==> src/rtl/ifetch_unit_if.sv <==
// rtl/ifetch_unit_if.sv - instruction memory request/response port
//
// Purpose : groups the instruction-memory handshake into one bundle.
// Signals : imem_req/imem_addr   request, held until imem_gnt
//           imem_gnt             request accepted this cycle
//           imem_rvalid          read response valid
//           imem_rdata/imem_err  response data and error, qualified by imem_rvalid
// Modports: master (fetch unit side), slave (memory side)
interface ifetch_unit_if #(
   parameter int ADDR_W = 32,
   parameter int DATA_W = 32
);
   logic              imem_req;
   logic [ADDR_W-1:0] imem_addr;
   logic              imem_gnt;
   logic              imem_rvalid;
   logic [DATA_W-1:0] imem_rdata;
   logic              imem_err;

   modport master (
      output imem_req, imem_addr,
      input  imem_gnt, imem_rvalid, imem_rdata, imem_err
   );

   modport slave (
      input  imem_req, imem_addr,
      output imem_gnt, imem_rvalid, imem_rdata, imem_err
   );
endinterface

==> src/rtl/ifetch_unit.sv <==
// rtl/ifetch_unit.sv - single-outstanding instruction fetch responder
//
// Purpose : fetches the word at curr_pc over the imem port and hands it to the
//           datapath with a one-cycle inst_ready pulse that advances the PC.
//           Handles flush (drop of in-flight response), misaligned PCs and
//           bus errors (sticky fault until flush).
// Ports   : clk, nrst          clock, async active-low reset
//           curr_pc            fetch address
//           dp_ready, flush    datapath accept / pipeline flush
//           inst_ready, inst, inst_addr   delivered instruction
//           fault, fault_addr  latched fetch fault
//           imem               memory port (master side)
module ifetch_unit #(
   parameter int                ADDR_W  = 32,
   parameter int                DATA_W  = 32,
   parameter logic [ADDR_W-1:0] PC_INIT = '0
) (
   input  logic              clk,
   input  logic              nrst,
   input  logic [ADDR_W-1:0] curr_pc,
   input  logic              dp_ready,
   input  logic              flush,
   output logic              inst_ready,
   output logic [DATA_W-1:0] inst,
   output logic [ADDR_W-1:0] inst_addr,
   output logic              fault,
   output logic [ADDR_W-1:0] fault_addr,
   ifetch_unit_if.master     imem
);

   typedef enum logic [2:0] {
      IDLE  = 3'd0,
      REQ   = 3'd1,
      WAIT  = 3'd2,
      HOLD  = 3'd3,
      FAULT = 3'd4
   } state_t;

   state_t            state_q;
   logic              drop_q;
   logic [ADDR_W-1:0] addr_q;
   logic [DATA_W-1:0] buf_q;
   logic              fault_q;
   logic [ADDR_W-1:0] fault_addr_q;

   always_ff @(posedge clk or negedge nrst) begin
      if (!nrst) begin
         state_q      <= IDLE;
         drop_q       <= 1'b0;
         addr_q       <= PC_INIT;
         buf_q        <= '0;
         fault_q      <= 1'b0;
         fault_addr_q <= PC_INIT;
      end else begin
         case (state_q)
            IDLE: begin
               if (!flush) begin
                  addr_q <= curr_pc;
                  if (curr_pc[1:0] != 2'b00) begin
                     fault_q      <= 1'b1;
                     fault_addr_q <= curr_pc;
                     state_q      <= FAULT;
                  end else begin
                     state_q <= REQ;
                  end
               end
            end
            REQ: begin
               // A request cannot be retracted; a flush only marks its
               // response for discard.
               if (flush) drop_q <= 1'b1;
               if (imem.imem_gnt) state_q <= WAIT;
            end
            WAIT: begin
               if (imem.imem_rvalid) begin
                  // A flush arriving with the response discards it directly,
                  // otherwise the FSM would wait for a response that never comes.
                  if (drop_q || flush) begin
                     drop_q  <= 1'b0;
                     state_q <= IDLE;
                  end else if (imem.imem_err) begin
                     fault_q      <= 1'b1;
                     fault_addr_q <= addr_q;
                     state_q      <= FAULT;
                  end else if (dp_ready) begin
                     state_q <= IDLE;
                  end else begin
                     buf_q   <= imem.imem_rdata;
                     state_q <= HOLD;
                  end
               end else if (flush) begin
                  drop_q <= 1'b1;
               end
            end
            HOLD: begin
               if (flush || dp_ready) state_q <= IDLE;
            end
            FAULT: begin
               if (flush) begin
                  fault_q <= 1'b0;
                  state_q <= IDLE;
               end
            end
            default: state_q <= IDLE;
         endcase
      end
   end

   always_comb begin
      inst_ready = 1'b0;
      if (!flush) begin
         if (state_q == WAIT)
            inst_ready = imem.imem_rvalid && !drop_q && !imem.imem_err && dp_ready;
         else if (state_q == HOLD)
            inst_ready = dp_ready;
      end
   end

   assign inst       = (state_q == HOLD) ? buf_q : imem.imem_rdata;
   assign inst_addr  = addr_q;
   assign fault      = fault_q;
   assign fault_addr = fault_addr_q;

   assign imem.imem_req  = (state_q == REQ);
   assign imem.imem_addr = addr_q;

endmodule

==> src/flat_wrapper.sv <==
// flat-port wrapper written by rule: the top's interface ports become plain ports
module ifetch_unit_flat 
#(
   parameter int                ADDR_W  = 32,
   parameter int                DATA_W  = 32,
   parameter logic [ADDR_W-1:0] PC_INIT = '0
)
  (clk, nrst, curr_pc, dp_ready, flush, inst_ready, inst, inst_addr, fault, fault_addr, imem_imem_req, imem_imem_addr, imem_imem_gnt, imem_imem_rvalid, imem_imem_rdata, imem_imem_err);
  ifetch_unit_if #(.ADDR_W(ADDR_W), .DATA_W(DATA_W)) imem_i ();
  input  logic clk;
  input  logic nrst;
  input  logic [ADDR_W-1:0] curr_pc;
  input  logic dp_ready;
  input  logic flush;
  output logic inst_ready;
  output logic [DATA_W-1:0] inst;
  output logic [ADDR_W-1:0] inst_addr;
  output logic fault;
  output logic [ADDR_W-1:0] fault_addr;
  output wire logic [$bits(imem_i.imem_req)-1:0] imem_imem_req;
  output wire logic [$bits(imem_i.imem_addr)-1:0] imem_imem_addr;
  input wire logic [$bits(imem_i.imem_gnt)-1:0] imem_imem_gnt;
  input wire logic [$bits(imem_i.imem_rvalid)-1:0] imem_imem_rvalid;
  input wire logic [$bits(imem_i.imem_rdata)-1:0] imem_imem_rdata;
  input wire logic [$bits(imem_i.imem_err)-1:0] imem_imem_err;
  assign imem_imem_req = imem_i.imem_req;
  assign imem_imem_addr = imem_i.imem_addr;
  assign imem_i.imem_gnt = imem_imem_gnt;
  assign imem_i.imem_rvalid = imem_imem_rvalid;
  assign imem_i.imem_rdata = imem_imem_rdata;
  assign imem_i.imem_err = imem_imem_err;
  ifetch_unit #(.ADDR_W(ADDR_W), .DATA_W(DATA_W), .PC_INIT(PC_INIT)) u_core (.clk(clk), .nrst(nrst), .curr_pc(curr_pc), .dp_ready(dp_ready), .flush(flush), .inst_ready(inst_ready), .inst(inst), .inst_addr(inst_addr), .fault(fault), .fault_addr(fault_addr), .imem(imem_i));
endmodule
==> config.mk <==
export PLATFORM = asap7
export DESIGN_NAME = ifetch_unit_flat
export DESIGN_NICKNAME = d
export VERILOG_FILES = /design/src/rtl/ifetch_unit_if.sv /design/src/rtl/ifetch_unit.sv /design/src/flat_wrapper.sv
export SDC_FILE = /design/constraint.sdc
export NUM_CORES = 1
export LEC_CHECK = 0
export BUFFER_PORTS_ARGS = -buffer_cell BUFx2_ASAP7_75t_R
export CORE_MARGIN = 1
export CORE_UTILIZATION = 53
export CORNER = WC
export DETAILED_ROUTE_END_ITERATION = 10
export PLACE_DENSITY = 0.83
export SETUP_SLACK_MARGIN = 5.0
export SLEW_MARGIN = 30
export SYNTH_ARGS = -nofsm -noshare
export SYNTH_HDL_FRONTEND = slang
export SYNTH_SLANG_ARGS = --single-unit
==> constraint.sdc <==
# times in ps, capacitances in fF
create_clock -name clk -period 622 [get_ports clk]
set_input_delay 186.6 -clock clk [delete_from_list [all_inputs] [get_ports clk]]
set_output_delay 186.6 -clock clk [all_outputs]
set_load 1 [all_outputs]
# [After elaboration in Yosys (flattened, before gate mapping)]
# Cells that the tools add are included.
[totals] ff_bits=101 latchBits=0 ram_bits=0 rom_bits=0 output_inout_bits=131 elab_cells=72 n_memories=0
[classes] addsub=0 mul=0 n_div=0 magnitude_cmp=0 eq_ne=13 n_shift=0 mux=31 bitwise=4 reduce_logical=18
[ops] cell="32-bit 2-to-1 mux" n=6
[ops] cell="32-bit case mux with 2 select lines" n=1
[ops] cell="3-bit 2-to-1 mux" n=8
[ops] cell="3-bit case mux with 5 select lines" n=1
[ops] cell="1-bit 2-to-1 mux" n=12
[ops] cell="2-bit != test, second input constant" n=5
[ops] cell="5-bit AND reduction" n=2
[ops] cell="7-bit AND reduction" n=1
[ops] cell="3-bit by 2-bit == test with 1-bit output, second input constant" n=2
[ops] cell="2-bit by 1-bit != test with 1-bit output, second input constant" n=3
[ops] cell="6-bit AND reduction" n=1
[ops] cell="2-bit nonzero test" n=3
[ops] cell="1-bit inverter" n=4
[ops] cell="2-bit AND reduction" n=2
[ops] cell="3-bit by 1-bit == test with 1-bit output, second input constant" n=1
[ops] cell="3-bit == test, second input constant" n=1
[ops] cell="1-bit logical AND" n=3
[ops] cell="3-bit logical NOT" n=1
[ops] cell="3-bit by 2-bit != test with 1-bit output, second input constant" n=1
[ops] cell="1-bit case mux with 3 select lines" n=1
[ops] cell="3-bit nonzero test" n=1
[ops] cell="1-bit logical NOT" n=2
[ops] cell="1-bit logical OR" n=2
[ops] cell="2-bit 2-to-1 mux" n=1
[ops] cell="1-bit case mux with 2 select lines" n=1

# [Longest topological paths before layout]
# Gate-level depths: netlist (run 1).
[depth] ltp_word=6 mapped_depth=8 depth_no_buf=5

# [Least setup slack after synthesis (run 1)]
# OpenSTA, ideal clock, no wires.
[synth_timing] kind="register -> output" start="register u_core.state_q[2]" end="output port inst[0]" t_arrival_ps=348.3 setup_slack_ps=87.1 path_stages_with_launch=8 n_path_buf=3 cell_sequence="DFFASRHQNx1 > BUFx6f > INVx1 > OR3x1 > BUFx2 > BUFx3 > NOR2x1 > AO21x1"
[synth_between] elab_chain_len=2
[synth_lines] item="start: declaration" line="ifetch_unit.sv:39" text="state_t state_q;"
[synth_lines] item="start signal: assignment" line="ifetch_unit.sv:48" text="state_q <= IDLE;"
[synth_lines] item="start signal: assignment" line="ifetch_unit.sv:62" text="state_q <= FAULT;"
[synth_lines] item="start signal: assignment" line="ifetch_unit.sv:64" text="state_q <= REQ;"
[synth_lines] item="3-bit by 2-bit == test with 1-bit output" line="ifetch_unit.sv:119" text="assign inst = (state_q == HOLD) ? buf_q : imem.imem_rdata;"
[synth_lines] item="32-bit 2-to-1 mux" line="ifetch_unit.sv:119"
[synth_lines] item="end: declaration" line="flat_wrapper.sv:16" text="output logic [DATA_W-1:0] inst;"
# No other way between the ends.

# [Final worst setup path (run 1)]
[layout_timing] start="register u_core.state_q[2]" end="output port inst[27]"
# The elaborated chain is that of the path after synthesis.

==> impl_metrics.ini, run 1 <==
[global_routing]
grt_use_total_pct = 10.28
grt_pass1_vias = 5996
grt_remaining_overflow = 0
grt_pass1_wl_um = 2803
grt_max_degree = 65

[yosys]
synth.avg_cell_area_um2 = 0.1338
synthFlopType = DFFASRHQNx1
mappedNetlistArea_um2 = 80.82
ys_warn_count = 1
ys_ff_latch = 101
async_reset_ff_share_pct = 100.0
yosysUniqueCellTypes = 26
synthCells = 604
ys_seq_area_share_pct = 47.38

[clock_tree]
hold_buffers = 0
clkSlewWorstSetupHoldPaths_ps = 43
cts_made_buffers = 9
clkLatencyLatePin_ps = 97
htree_levels = 3
clockRootBuffer = BUFx4
cts.sinks = 101
clk_path_buf_depth = 2
cts_tree = done

[worst_setup_path]
critical_path_class = flip-flop to output pin
worstRegToRegCells = 7
reg2reg_from = u_core.state_q[1]$_DFFE_PN0P_
path_max_fanout = 23
cp.required_ps = 435
cp-startpoint = u_core.state_q[2]$_DFFE_PN0P_
reg2reg_to = u_core.buf_q[23]$_DFFE_PN0P_
crit_path_start_kind = flip-flop
r2r_slack_ps = 124
setup.worst_path.end = inst[27]
worstSetupEndpointType = output pin
arrival_ps = 426

[route]
wl_um = 1739
dr.pass1.iters = 4
wl_per_cell_um = 1.789
drc = 0
vias_per_cell = 6.347
vias = 6169
drtAntennaViolNets = 0
drt-initial-drc-count = 175

[sta]
hold_viol_final = 0
tightest_slew_ps = 196.0
rsz0062_at_grt = true
skew_ps = 7.435
setup_viol = 0
drv_slew = 0
min_period_ps = 612.7
slew-limit-headroom_pct = 38.75
period_share_pct = 98.50
max_freq_mhz = 1632

[finish]
fin_nets = 948
final_common_cell = BUFx2
n_antenna_cell = 0
final_area_um2 = 101.1
syn_to_final_growth_pct = 25.04
final_cell_mix = BUFx2, AO21x1, DFFASRHQNx1, TIEHIx1, NOR2x1
drive_gt1_share_pct = 38.44

[power_and_ir_drop]
ir_drop_uv = 2389
power.density_nw_per_um2 = 8491
leakage_nw = 961.1
finalPower_w = 0.0008580

[placed_design]
gp_congestion = 0.5716
numPortBuffers = 201
dp_hpwl_um = 1306
placed_area_um2 = 97.66

[die]
fp.dieArea_um2 = 205.9
boundaryPins = 202
row_count = 45
die_y_um = 14.35
die_x_um = 14.35
coreArea_um2 = 149.6
initial_core_util_pct = 54.03

[outcome]
run_status = finished, final reports clean

[min_path]
min_path_cells = 2
min_path_type = flip-flop to flip-flop

[flow_run]
drv_cap = 0
-- cell usage after synthesis, drive strengths merged (3+ instances only) --
library cell | count | area, µm²
OR3 | 7 | 0.6124
AND2 | 34 | 2.974
NOR2 | 97 | 8.486
BUF | 69 | 6.459
NAND2 | 36 | 3.149
INV | 75 | 3.339
OA21 | 36 | 3.674
OR4 | 4 | 0.4082
AND3 | 3 | 0.3791
AND4 | 3 | 0.3062
DFFASRHQN | 101 | 38.29
AO21 | 131 | 11.68
-- logic make-up after synthesis --
family,after synthesis,share of synthesized area (%)
other cells,1,0.05412
buf+inv,144,12.12
compound gates,173,20.12
flops,101,47.38
simple gates,185,20.33
-- where the power goes --
part	switching (W)	total (W)	internal [W]
combinational	0.000207	0.000449	0.000241
sequential	0.0000561	0.000319	0.000263
clock	0.0000503	0.0000901	0.0000398
-- critical path: stages, from the launching register on --
cell and delay (ps):
DFFASRHQNx1 100, INVx2 23, OR3x2 79, BUFx12f 46
NOR2x1 19, AO21x1 26, BUFx2 28
-- final cells by class --
| type | instances | area [µm²] |
|---|---|---|
| Clock buffer | 13 | 1.604 |
| Clock inverter | 3 | 0.2916 |
| Fill cell | 779 | 48.54 |
| Inverter | 75 | 3.368 |
| Multi-Input combinational cell | 359 | 32.85 |
| Sequential cell | 101 | 38.29 |
| Tap cell | 90 | 2.624 |
| Tie cell | 101 | 4.418 |
| Timing Repair Buffer | 230 | 17.61 |
-- per-layer routing --
metal / global-route usage (%) / wire [µm] / vias to the layer above
M1: - / - / 2322
M6: 0 / 0 / 0
M2: 20.94 / 571 / 3282
M4: 3.369 / 181 / 141
M7: 0 / 0 / -
M5: 5.256 / 121 / 4
M3: 20.95 / 863 / 420
-- worst min-delay path by stage --
stage / slack [ps] / start / end
floorplan: 100 / u_core.fault_addr[10]$_DFFE_PN0P_ / u_core.fault_addr[10]$_DFFE_PN0P_
global placement: 104 / u_core.fault_addr[14]$_DFFE_PN0P_ / u_core.fault_addr[14]$_DFFE_PN0P_
detailed placement: 103 / u_core.fault_addr[8]$_DFFE_PN0P_ / u_core.fault_addr[8]$_DFFE_PN0P_
CTS: 103 / u_core.fault_addr[8]$_DFFE_PN0P_ / u_core.fault_addr[8]$_DFFE_PN0P_
global route: 105 / curr_pc[24] / u_core.imem.imem_addr[24]$_DFFE_PN0P_
finish: 102 / u_core.fault_addr[23]$_DFFE_PN0P_ / u_core.fault_addr[23]$_DFFE_PN0P_
-- registers in the layout (all words and copies together) (netlist names) --
register               count
u_core.state_q             3
u_core.drop_q              1
u_core.fault_addr         32
u_core.fault               1
u_core.imem.imem_addr     32
u_core.buf_q              32
-- per-stage QoR --
stage	TNS (ps)	setup WS [ps]	hold slack (ps)	instances	utilization [%]
floorplan	0	87.06	99.57	704	-
global placement	0	62.02	103.5	943	65.28
detailed placement	0	49.43	103.2	943	65.28
CTS	0	4.420	102.9	968	67.12
global route	-122.8	-9.267	104.8	972	67.55
finish	0	9.343	102.4	972	67.55
-- timing repair --
item	CTS	global route
pin swaps	1	4
resized for setup	9	13
gates cloned	1	1
endpoints found under the setup margin	33	34
setup buffers	8	3
No activity file was read; power rests on OpenSTA's default activity.
==> run 2, diff against run 1 <==
- BUFFER_PORTS_ARGS: -buffer_cell BUFx2_ASAP7_75t_R -> -buffer_cell BUFx4_ASAP7_75t_R
- CORE_MARGIN: 1 -> unset
- CORE_UTILIZATION: 53 -> 55
- PLACE_DENSITY: 0.83 -> 0.85
- clock period: 622 -> 795 ps (I/O delays scaled with it)
==> impl_metrics.ini, run 2 (synthesis results as in run 1) <==
[die]
die_y_um = 14.12
row_count = 44
die_x_um = 14.12
coreArea_um2 = 143.1
boundaryPins = 202
initial_core_util_pct = 56.49
fp.dieArea_um2 = 199.4

[power_and_ir_drop]
leakage_nw = 1074
power.density_nw_per_um2 = 6640
switchingPower_w = 0.0002386
power_frac_comb_pct = 54.8
seqPwrFrac_pct = 35.8
p_int_w = 0.0004592
p_clk_share_pct = 9.4
finalPower_w = 0.0006989
switching_share_pct = 34.14
ir_drop_uv = 1785

[route]
wl_per_cell_um = 1.786
wl_um = 1702
drc = 0
vias_per_cell = 6.374
dr.pass1.iters = 2
drt-initial-drc-count = 172
drtAntennaViolNets = 0
vias = 6074

[finish]
final-seq-area_um2 = 38.29
n_antenna_cell = 0
utilization_pct = 73.57
fin_nets = 931
multi_input_area_um2 = 32.69
syn_to_final_growth_pct = 30.24
final_cell_mix = BUFx4, AO21x1, DFFASRHQNx1, TIEHIx1, NOR2x1
nFillCells = 751
final_common_cell = BUFx4
drive_gt1_share_pct = 36.88

[sta]
skew_ps = 7.153
drv_slew = 0
slew-limit-headroom_pct = 29.20
tightest_slew_ps = 226.6
rsz0062_at_grt = false
max_freq_mhz = 1324
worst_slack_ps = 39.47
min_period_ps = 755.5
hold_viol_final = 0
tns_ps = 0
period_share_pct = 95.04
setup_viol = 0

[clock_tree]
cts_made_buffers = 9
clkLatencyLatePin_ps = 96
clk_path_buf_depth = 2
clkSlewWorstSetupHoldPaths_ps = 43
htree_levels = 3
cts_tree = done
clockRootBuffer = BUFx4
hold_buffers = 0
cts.sinks = 101

[flow_run]
drv_cap = 0

[placed_design]
dp_hpwl_um = 1283
gp_congestion = 0.5716
detailedPlace.worstSlack_ps = 102.1
numPortBuffers = 201

[global_routing]
grt_use_total_pct = 10.57
grt_pass1_wl_um = 2718
grt_max_degree = 66
grt_remaining_overflow = 0
grt_pass1_vias = 5805

[worst_setup_path]
reg2reg_from = u_core.state_q[1]$_DFFE_PN0P_
path_max_fanout = 28
cp-startpoint = u_core.state_q[0]$_DFFE_PN0P_
crit_path_start_kind = flip-flop
cp.required_ps = 557
critical_path_class = flip-flop to output pin
arrival_ps = 517
worstSetupEndpointType = output pin

[min_path]
min_path_type = flip-flop to flip-flop
hold_path.startpoint = u_core.fault_addr[21]$_DFFE_PN0P_

[outcome]
run_status = finished, final reports clean
[run 2: cell count changes in the layout (fill, tap and decap cells not counted), sizes merged]
cell	change
BUF	-15
OR3	-1
INV	-1
[run 2: layout make-up]
type,instances,area share (%)
clock inverter,2,0.1662
sequential,101,36.38
tie,101,4.197
clock buffer,14,1.538
multi-input combinational,358,31.06
inverter,75,3.172
timing repair buffer,214,21.06
tap,88,2.438
[run 2: critical path: stages (launching register included)]
cell         delay [ps]
DFFASRHQNx1         142
OR3x1                79
BUFx4f               78
NOR2x1               32
AO21x1               37
BUFx4                40
[run 2: power by group through the flow]
| stage | Combinational, W | Sequential [W] | Clock [W] |
|---|---|---|---|
| CTS | 0.000384 | 0.000250 | 0.0000670 |
| global route | 0.000401 | 0.000253 | 0.0000711 |
| global placement | 0.000376 | 0.000253 | 0 |
| finish | 0.000383 | 0.000250 | 0.0000658 |
| floorplan | 0.000272 | 0.000247 | 0 |
| detailed placement | 0.000381 | 0.000254 | 0 |
[run 2: path summary, 6_finish.rpt]
| check | to | slack (ps) | depth (start not counted) |
|---|---|---|---|
| max reg2reg | u_core.buf_q[28]$_DFFE_PN0P_ | 216 | 6 |
| min | u_core.fault_addr[21]$_DFFE_PN0P_ | 102 | 2 |
| max | inst[29] | 39 | 5 |
| min in group asynchronous | u_core.imem.imem_addr[23]$_DFFE_PN0P_ | 140 | 1 |
| max in group asynchronous | u_core.fault_addr[2]$_DFFE_PN0P_ | 480 | 3 |
| min reg2reg | u_core.fault_addr[21]$_DFFE_PN0P_ | 102 | 2 |
[run 2: stage by stage]
| step | instances | hold WS (ps) | cell area [µm²] |
|---|---|---|---|
| after floorplan | 704 | 99.57 | 85.19 |
| after global placement | 934 | 103.2 | 102.8 |
| after detailed placement | 934 | 102.9 | 102.8 |
| after CTS | 951 | 102.9 | 104.7 |
| after global routing | 953 | 105.9 | 105.3 |
| final | 953 | 102.0 | 105.3 |
[run 2: routing by layer]
| layer | global-route usage (%) | vias to the layer above | wire length (µm) | share of wire [%] |
|---|---|---|---|---|
| M7 | 0 | - | 0 | 0 |
| M6 | 0 | 0 | 0 | 0 |
| M5 | 4.393 | 0 | 121 | 7.1 |
| M4 | 4.856 | 136 | 194 | 11 |
| M3 | 21.43 | 457 | 842 | 49 |
| M2 | 21.41 | 3195 | 543 | 32 |
| M1 | - | 2286 | - | - |
[run 2: repair_timing]
item,in CTS,in global routing
setup endpoints to repair,15,0
resized for setup,2,0
setup buffers,1,0
==> run 3, diff against run 2 <==
- REMOVE_ABC_BUFFERS: unset -> 1
==> impl_metrics.ini, run 3 (synthesis results as in run 1) <==
[die]
row_count = 44
die_y_um = 14.12
die_x_um = 14.12
fp.dieArea_um2 = 199.4
boundaryPins = 202
coreArea_um2 = 143.1
initial_core_util_pct = 56.49

[finish]
final_common_cell = BUFx4
syn_to_final_growth_pct = 31.28
nFillCells = 734
fin_nets = 932
drive_gt1_share_pct = 36.95
final_cell_mix = BUFx4, AO21x1, DFFASRHQNx1, TIEHIx1, NOR2x1
n_antenna_cell = 0
final_area_um2 = 106.1

[power_and_ir_drop]
leakage_nw = 1099
p_int_w = 0.0004705
switching_share_pct = 33.74
power.density_nw_per_um2 = 6708
seqPwrFrac_pct = 35.2
switchingPower_w = 0.0002401
power_frac_comb_pct = 54.7
ir_drop_uv = 2139
p_clk_share_pct = 10.2

[min_path]
hold_path.startpoint = u_core.fault_addr[4]$_DFFE_PN0P_
min_path_cells = 2
min_path_type = flip-flop to flip-flop
hold_end = u_core.fault_addr[4]$_DFFE_PN0P_

[global_routing]
grt_remaining_overflow = 0
use_m4_pct = 4.816
top_usage_layer = M2
use_m2_pct = 24.08
grt_max_degree = 66
grt_pass1_wl_um = 2732
use_m3_pct = 19.00
grt_pass1_vias = 5824
grt_use_total_pct = 10.43

[route]
vias_per_cell = 6.392
drc = 0
dr.pass1.iters = 2
vias = 6098
drt-initial-drc-count = 234
drtAntennaViolNets = 0
wl_per_cell_um = 1.794
wl_um = 1711

[placed_design]
detailedPlace.worstSlack_ps = 118.0
numPortBuffers = 201
gp_congestion = 0.5593
placed_area_um2 = 103.2
dp_hpwl_um = 1258

[clock_tree]
cts.sinks = 101
clkLatencyLatePin_ps = 95
htree_levels = 3
cts_made_buffers = 9
clk_path_buf_depth = 2
clkSlewWorstSetupHoldPaths_ps = 41
clockRootBuffer = BUFx4
cts_tree = done

[sta]
skew_ps = 6.268
min_period_ps = 746.9
tightest_slew_ps = 196.3
hold_viol_final = 0
drv_slew = 0
worst_slack_ps = 48.07
slew-limit-headroom_pct = 38.65
rsz0062_at_grt = false
setup_viol = 0
period_share_pct = 93.95
max_freq_mhz = 1339

[worst_setup_path]
worstSetupEndpointType = output pin
reg2reg_from = u_core.state_q[1]$_DFFE_PN0P_
critical_path_class = flip-flop to output pin
arrival_ps = 508
reg2reg_to = u_core.buf_q[8]$_DFFE_PN0P_
cp_slowest_stage_delay_ps = 118
cp-startpoint = u_core.state_q[2]$_DFFE_PN0P_
r2r_slack_ps = 254
crit_path_start_kind = flip-flop
worstRegToRegCells = 7
cp_cell_sequence = INVx1 -> OR3x1 -> BUFx6f -> NOR2x1 -> AO21x1 -> BUFx4
cp.required_ps = 557
path_max_fanout = 65
slowest_stage = DFFASRHQNx1

[outcome]
run_status = finished, final reports clean

[flow_run]
drv_cap = 0
[run 3: cell count changes in the layout (fill, tap and decap cells not counted)]
cell	previous run	this run
BUFx10	1	2
BUFx12f	1	0
BUFx16f	1	4
BUFx2	7	6
BUFx3	1	0
BUFx4f	1	0
BUFx5	3	4
BUFx8	2	3
INVx4	2	0
INVx5	1	2
[run 3: metrics by stage]
step                cells  utilization [%]  total power, W  hold WS [ps]  TNS, ps
global placement      931            71.68       0.0006292         103.3        0
detailed placement    933            72.13       0.0006358         102.8        0
CTS                   949            73.54       0.0007082         102.7        0
finish                954            74.16       0.0007117         102.5        0
floorplan             635                -       0.0004929         100.4    -2889
global route          954            74.16       0.0007389         106.8        0
[run 3: final cells by class]
cell class / count / area (µm²) / share of cell area (%)
clock buffer: 15 / 1.925 / 1.814
timing repair buffer: 215 / 22.77 / 21.46
clock inverter: 1 / 0.1021 / 0.09619
inverter: 75 / 3.339 / 3.147
tap: 88 / 2.566 / 2.419
sequential: 101 / 38.29 / 36.09
tie: 101 / 4.418 / 4.164
multi-input combinational: 358 / 32.69 / 30.81
[run 3: power groups by stage]
stage,Clock (W),Combinational [W],Sequential (W)
after floorplan,0,0.000243,0.000250
final,0.0000722,0.000389,0.000250
after global routing,0.0000766,0.000408,0.000254
after detailed placement,0,0.000382,0.000254
after CTS,0.0000737,0.000384,0.000251
after global placement,0,0.000376,0.000253
[run 3: metal layers]
layer / wire length, µm / vias to the layer above
M7: 0 / -
M6: 0 / 0
M5: 84 / 0
M4: 235 / 101
M3: 756 / 465
M2: 634 / 3244
M1: - / 2288
[run 3: how the worst max path moves through the flow]
| stage | to | slack [ps] | depth (start not counted) |
|---|---|---|---|
| 2_1_floorplan | inst[0] | -85 | 4 |
| 3_3_place_gp | inst[13] | 126 | 6 |
| 3_5_place_dp | inst[28] | 118 | 6 |
| 4_1_cts | inst[8] | 7 | 6 |
| 5_1_grt | inst[30] | 35 | 6 |
| 6_report | inst[14] | 48 | 6 |
[run 3: critical path: cells and delay by family (launching register included)]
family                 cells  cell delay, ps
DFF                        1             118
AOI/OAI and AO/OA          1              39
and+or+nand+nor            2              74
buffers and inverters      3             157
[run 3: what timing repair did]
| action | CTS | global route |
|---|---|---|
| setup buffers | 0 | 3 |
| setup endpoints to repair | 0 | 33 |
| hold buffers | 0 | 0 |
| gates resized for setup | 0 | 1 |
